### config.mk
export PLATFORM = asap7
export DESIGN_NAME = uart_tx_arbiter
export DESIGN_NICKNAME = d
export VERILOG_FILES = /design/src/rtl/uart_tx_arbiter.sv
export SDC_FILE = /design/constraint.sdc
export NUM_CORES = 1
export LEC_CHECK = 0
export BUFFER_PORTS_ARGS = -buffer_cell BUFx2_ASAP7_75t_R
export CORE_ASPECT_RATIO = 1.4
export CORE_MARGIN = 1
export CORE_UTILIZATION = 40
export CORNER = TC
export DETAILED_ROUTE_END_ITERATION = 6
export PLACE_DENSITY = 0.76
export SETUP_SLACK_MARGIN = 15.0
export SYNTH_ARGS = -nofsm -noshare
export SYNTH_HDL_FRONTEND = slang
export SYNTH_SLANG_ARGS = --single-unit
### constraint.sdc
# times in ps, capacitances in fF
create_clock -name CLK -period 290 [get_ports CLK]
set_input_delay 72.5 -clock CLK [delete_from_list [all_inputs] [get_ports CLK]]
set_output_delay 72.5 -clock CLK [all_outputs]
set_load 3 [all_outputs]
### src/rtl/uart_tx_arbiter.sv
// uart_tx_arbiter: round-robin scheduler sharing one UART transmitter among
// N_REQ byte requesters. One frame is issued at a time. Frame completion is
// tracked through the transmitter's busy flag. A transmitter that never
// raises busy is reported on err.
module uart_tx_arbiter #(
  parameter int N_REQ        = 4,
  parameter int BUSY_TIMEOUT = 4
) (
  input  logic                     CLK,
  input  logic                     RST,
  input  logic [N_REQ-1:0]         req,
  input  logic [8*N_REQ-1:0]       req_data,
  input  logic [N_REQ-1:0]         req_par_en,
  input  logic [N_REQ-1:0]         req_par_typ,
  output logic [N_REQ-1:0]         ack,
  output logic [N_REQ-1:0]         done,
  output logic                     err,
  output logic [$clog2(N_REQ)-1:0] grant_id,
  output logic                     Data_Valid,
  output logic [7:0]               P_DATA,
  output logic                     PAR_EN,
  output logic                     PAR_TYP,
  input  logic                     busy
);

  localparam int GW = $clog2(N_REQ);
  localparam int CW = $clog2(BUSY_TIMEOUT + 1);
  // After reset the pointer sits on the last requester, so requester 0 is searched first.
  localparam logic [GW-1:0] LAST_ID = GW'(N_REQ - 1);

  typedef enum logic [1:0] {IDLE, ISSUE, WAIT_RISE, WAIT_FALL} state_e;

  state_e        state_q, state_d;
  logic [CW-1:0] cnt_q, cnt_d;
  logic [GW-1:0] grant_q, grant_d;
  logic [N_REQ-1:0] ack_q, ack_d;
  logic [N_REQ-1:0] done_q, done_d;
  logic          err_q, err_d;
  logic          dv_q, dv_d;
  logic [7:0]    p_data_q, p_data_d;
  logic          par_en_q, par_en_d;
  logic          par_typ_q, par_typ_d;

  logic          win_found;
  logic [GW-1:0] win_idx;
  logic          issue;

  // Per-requester bytes as an array so the winner's byte can be selected by index.
  logic [7:0] byte_arr [N_REQ];
  for (genvar gi = 0; gi < N_REQ; gi++) begin : g_unpack
    assign byte_arr[gi] = req_data[8*gi +: 8];
  end

  // Round-robin search: first pending request after the last grant, wrapping around.
  always_comb begin
    int cand;
    win_found = 1'b0;
    win_idx   = '0;
    cand      = 0;
    for (int k = 1; k <= N_REQ; k++) begin
      cand = int'(grant_q) + k;
      if (cand >= N_REQ) cand = cand - N_REQ;
      if (!win_found && req[GW'(cand)]) begin
        win_found = 1'b1;
        win_idx   = GW'(cand);
      end
    end
  end

  // Next-state and output logic; a grant can start from IDLE or straight out of WAIT_FALL.
  always_comb begin
    state_d   = state_q;
    cnt_d     = cnt_q;
    grant_d   = grant_q;
    p_data_d  = p_data_q;
    par_en_d  = par_en_q;
    par_typ_d = par_typ_q;
    ack_d     = '0;
    done_d    = '0;
    err_d     = 1'b0;
    dv_d      = 1'b0;
    issue     = 1'b0;

    case (state_q)
      IDLE: begin
        // An externally busy transmitter blocks new frames.
        if (!busy && win_found) issue = 1'b1;
      end
      ISSUE: begin
        cnt_d   = '0;
        state_d = WAIT_RISE;
      end
      WAIT_RISE: begin
        if (busy) begin
          state_d = WAIT_FALL;
        end else begin
          cnt_d = cnt_q + CW'(1);
          if (cnt_q == CW'(BUSY_TIMEOUT - 1)) begin
            err_d   = 1'b1;
            state_d = IDLE;
          end
        end
      end
      WAIT_FALL: begin
        if (!busy) begin
          done_d[grant_q] = 1'b1;
          // Chain the next frame in the completion cycle to avoid an idle gap.
          if (win_found) issue = 1'b1;
          else           state_d = IDLE;
        end
      end
      default: state_d = IDLE;
    endcase

    if (issue) begin
      ack_d[win_idx] = 1'b1;
      dv_d           = 1'b1;
      grant_d        = win_idx;
      p_data_d       = byte_arr[win_idx];
      par_en_d       = req_par_en[win_idx];
      par_typ_d      = req_par_typ[win_idx];
      state_d        = ISSUE;
    end
  end

  // State and output registers; reset abandons any frame in flight silently.
  always_ff @(posedge CLK or negedge RST) begin
    if (!RST) begin
      state_q   <= IDLE;
      cnt_q     <= '0;
      grant_q   <= LAST_ID;
      ack_q     <= '0;
      done_q    <= '0;
      err_q     <= 1'b0;
      dv_q      <= 1'b0;
      p_data_q  <= '0;
      par_en_q  <= 1'b0;
      par_typ_q <= 1'b0;
    end else begin
      state_q   <= state_d;
      cnt_q     <= cnt_d;
      grant_q   <= grant_d;
      ack_q     <= ack_d;
      done_q    <= done_d;
      err_q     <= err_d;
      dv_q      <= dv_d;
      p_data_q  <= p_data_d;
      par_en_q  <= par_en_d;
      par_typ_q <= par_typ_d;
    end
  end

  assign ack        = ack_q;
  assign done       = done_q;
  assign err        = err_q;
  assign grant_id   = grant_q;
  assign Data_Valid = dv_q;
  assign P_DATA     = p_data_q;
  assign PAR_EN     = par_en_q;
  assign PAR_TYP    = par_typ_q;

endmodule
Word-level counts from Yosys, hierarchy flattened:

Cells that the tools add are included.

* register bits: 27
* bits in latches: 0
* memory bits (writable): 0
* bits in read-only memories: 0
* input bits: 47
* output and inout port bits: 22
* logic and storage cells: 110
* memories kept: 0

* add/subtract/negate cells: 9
* multiply operators: 0
* div/mod/pow operators: 0
* order comparisons: 13
* equality and inequality tests: 8
* shift operators: 0
* mux-type cells: 54
* bitwise gates (word level): 1
* reduce and logical (&&, ||, !) cells: 15

Operator list (number)
* two-way mux 2 bit: 13
* two-way mux 1 bit: 23
* binary-select mux 8 bit (select 2 bit): 1
* < comparator 2 x 4 -> 1 bit, second input constant: 4
* two-way mux 8 bit: 2
* binary-select mux 1 bit (select 2 bit): 6
* >= comparator 3 bit, second input constant: 4
* two-way mux 4 bit: 3
* subtractor 2 x 1 -> 2 bit, second input constant: 4
* adder 2 x 2 -> 3 bit, second input constant: 2
* logical AND 1 bit: 6
* < comparator 2 x 3 -> 1 bit, second input constant: 2
* != test 3 bit, second input constant: 2
* case mux 2 bit (3 select lines): 1
* case mux 3 bit (2 select lines): 1
* adder 2 x 3 -> 4 bit, second input constant: 1
* demux 1 bit (select 2 bit): 2
* == test 2 bit, second input constant: 2
* >= comparator 2 x 1 -> 1 bit, second input constant: 2
* >= comparator 4 x 3 -> 1 bit, second input constant: 1
* zero test 1 bit: 4
* != test 4 bit, second input constant: 1
* AND reduction 4 bit: 1
* nonzero test 4 bit: 1
* 11 further kinds: 11

Longest topological paths before layout:

* depth in word-level cells: 21
* depth in mapped cells: 8

Worst setup path after synthesis:

No wires, ideal clock.

* path kind: flip-flop to flip-flop
* from: register grant_q[1] (netlist: grant_id[1])
* to: register p_data_q[1] (netlist: P_DATA[1])
* library setup time: 27.7 ps
* data arrival time: 275.7 ps
* setup slack: -13.4 ps
* cell stages (with the launch flop): 9
* path buffers: 2
* cells stage by stage: DFFASRHQNx1 > BUFx6f > AND2x2 > AO21x1 > AOI221x1 > BUFx6f > NAND2x1 > OA211x2 > AOI221x1

* word-level cells in the longest chain between the ends: 20

Ends and longest elaborated chain
* start: declaration: RTL line 35 `logic [GW-1:0] grant_q, grant_d;`
* start signal: assignment: RTL line 142 `grant_q <= grant_d;`
* adder 2 x 1 -> 3 bit: RTL line 61 `cand = int'(grant_q) + k;`
* >= comparator 3 bit / subtractor 2 x 1 -> 2 bit (equally long branches): RTL line 62 `if (cand >= N_REQ) cand = cand - N_REQ;`
* two-way mux 2 bit: RTL line 62
* binary-select mux 1 bit (select 2 bit): RTL line 63 `if (!win_found && req[GW'(cand)]) begin`
* two-way mux 1 bit (not written as such) (2 in series): RTL line 63
* two-way mux 1 bit: RTL line 63
* zero test 1 bit: RTL line 63
* logical AND 1 bit: RTL line 63
* [... 2 more ...]
* logical AND 1 bit: RTL line 63
* two-way mux 1 bit: RTL line 63
* zero test 1 bit: RTL line 63
* logical AND 1 bit: RTL line 63
* two-way mux 2 bit: RTL line 63
* NOT 2 -> 3 bit (not written as such): RTL line 119 `p_data_d = byte_arr[win_idx];`
* binary-select mux 8 bit (select 2 bit): RTL line 119
* two-way mux 8 bit (not written as such) (2 in series): RTL line 119
* end signal: assignment: RTL line 147 `p_data_q <= p_data_d;`
* end: declaration: RTL line 40 `logic [7:0] p_data_q, p_data_d;`

Several ways; a longest one is shown, not always the timed one. The select of a mux whose other input is x is not followed.
A chain may end at the register's enable or synchronous reset.

Worst setup path in the final report:

* from: register grant_q[1] (netlist: grant_id[1])
* to: register p_data_q[5] (netlist: P_DATA[5])

The elaborated chain is that of the path after synthesis.

==> reports/metrics.cfg <==
[synthesis]
synth_top_area_cell=DFFASRHQNx1
synth.distinct_cells=26
ys_top_cells_by_area=DFFASRHQNx1 43%, INVx1 6.7%, AND2x2 6.3%
synth_comb_area_leader=simple AND/OR/NAND/NOR gates
ys_seq_elements=27
syn_area_um2=23.63
synth_top_area_share_pct=43.31
synth_compound_area_share_pct=22.39
ys_seq_area_share_pct=43.31
syn-instance-count=179
synth_fa_ha_area_share_pct=0
yosysWarnings=1
syn_avg_cell_area_um2=0.1320
synth_xor_area_share_pct=0.6786
yosys.area_share.simple_pct=23.07

[cts]
clock_path_buffers=2
insertion_delay_ps=53
cts_tree=done
root_buffer=BUFx2
clock_sinks=27
h-tree-depth=1
clk_pin_slew_worst_paths_ps=50
cts_buffers=3

[sta]
relSlewSlack_pct=63.53
fin_ws_ps=14.15
fin_skew_ps=6.361
worst_pin_slew_ps=116.7
max_clock_freq_mhz=3625
period_share_pct=95.12
final_hold_viol_count=0
setup_viol=0
holdWs_ps=29.09
rsz0062_at_grt=true
slew_violations=0
period_minus_slack_ps=275.9

[critical_path]
worstSetupStartpoint=grant_id[1]
arrival_ps=314
crit_family=compound AO/OA/AOI/OAI gates
path_cells=BUFx6f -> AND2x4 -> AO21x1 -> AOI221x1 -> BUFx6f -> NAND2x1 -> OA211x2 -> AOI221x1
r2r_start=grant_id[1]
cp_num_cells=8
worstPathRequired_ps=328
path_buf_inv=2
critPathLaunchType=flip-flop
crit_type=reg -> reg
worstPathMaxFanout=25
crit_path_end_kind=flip-flop
reg2reg_depth=8
crit_path_top_delay_cell=DFFASRHQNx1
cpPeakStageDelay_ps=69

[place]
io_buffers=68
hpwl_um=418
place_inst=349
place_congestion=0.5076
dpl_worst_slack_ps=-17.66

[power]
finalPower_uw=591.0
cellLeakagePower_uw=0.02347
p_per_area_mw_per_mm2=17730
vdd_drop_max_mv=3.887

[drt]
drtIter0Drc=49
wl_per_cell_um=1.424
vias=1995
avgViaCountPerCell=5.636
antenna_left=0
dr.pass1.iters=4
drc=0
wl_um=504

[floorplanning]
ios=69
die_h_um=11.09
die_area_um2=94.25
fp-row-count=33
coreArea_um2=57.26
start_util_pct=41.28
die_x_um=8.496

[cells_and_area]
final_core_util_pct=58.24
final_nets=336
area_growth_pct=41.09
diodes=0
drive_gt1_share_pct=44.44
final_cells=354

[grt]
first_global_vias=2064
grt_pass1_wl_um=833
gr-total-overflow=0
grt_max_degree=28
grt_usage_pct=6.943

[hold_path]
holdCritPathClass=in -> async

[run]
maxCapViolCount=0

[run_status]
status=finished clean

[registers in the layout, summed over array words and instances (netlist names)]
signal / count
ack: 4
P_DATA: 8
done: 4
PAR_EN: 1
Data_Valid: 1
PAR_TYP: 1
state_q: 2
cnt_q: 3
grant_id: 2
err: 1
[cells in the mapped netlist]
library cell and instances:
INVx1 36, AOI221x1 6, OR3x1 7, INVx2 2, AO221x1 1, TIEHIx1 1, BUFx6f 2, OA21x2 6
OR2x2 5, NOR2x1 3, AO21x1 7, AO32x1 9, OR4x1 3, XNOR2x2 1, OR5x1 2, BUFx2 4
AOI21x1 1, BUFx3 2, OAI21x1 7, DFFASRHQNx1 27, AND3x1 13, AO22x1 1, NAND2x1 10, AND4x1 1
OA211x2 5, AND2x2 17
[path summary, 6_finish.rpt]
check | end | slack, ps
max | P_DATA[5] | 14
min reg2reg | P_DATA[3] | 65
max in group asynchronous | grant_id[0] | 202
min in group CLK | P_DATA[3] | 35
min | cnt_q[1] | 29
max reg2reg | P_DATA[5] | 14
[area by class of cell]
class	instances	area [µm²]
timing repair buffer	87	6.969
tap	66	1.925
sequential	27	10.24
fill	338	23.91
tie	27	1.181
clock inverter	1	0.08748
multi-input combinational	105	11.02
inverter	38	1.706
clock buffer	3	0.2187
[layer usage]
layer	wire (µm)	vias to the layer above	track usage, %
M1	-	795	-
M2	142	1038	12.30
M3	258	121	14.66
M4	52	41	2.564
M5	51	0	4.434
M6	0	0	0
M7	0	-	0
[report_power, final]
| group | leakage (µW) | total (µW) | switching, µW | internal (µW) |
|---|---|---|---|---|
| Clock | 0.000307 | 47.2 | 34.7 | 12.6 |
| Sequential | 0.00444 | 178 | 24.2 | 154 |
| Combinational | 0.0187 | 366 | 189 | 176 |
[cells in the final DEF (no fill, tap or decap)]
master and count:
AND2x2 15, AND2x4 2, AND3x1 13, AND4x1 1, AO21x1 7, AO221x1 1, AO22x1 1, AO32x1 9
AOI21x1 1, AOI221x1 6, BUFx2 71, BUFx3 13, BUFx6f 6, DFFASRHQNx1 27, INVx1 35, INVx2 3
INVx4 1, NAND2x1 10, NOR2x1 3, OA211x2 5, OA21x2 6, OAI21x1 7, OR2x2 5, OR3x1 7
OR4x1 3, OR5x1 2, TIEHIx1 27, XNOR2x2 1
[through the flow]
| stage | setup TNS (ps) | area (µm²) |
|---|---|---|
| floorplan | -24.29 | 24.84 |
| global placement | -109.6 | 32.83 |
| detailed placement | -145.9 | 32.83 |
| CTS | 0 | 33.20 |
| global route | 0 | 33.34 |
| finish | 0 | 33.34 |
[what timing repair did]
item                       4_1_cts  5_1_grt
setup endpoints to repair        3       12
hold buffers                     0        0
resized for setup                1        1
pin swaps                        0        1
setup buffers                    0        1
[logic make-up after synthesis]
family / after synthesis
flops: 27
other cells: 1
buf+inv: 46
simple gates: 61
xor+xnor: 1
compound gates: 43
(Power assumes the default switching activity.)
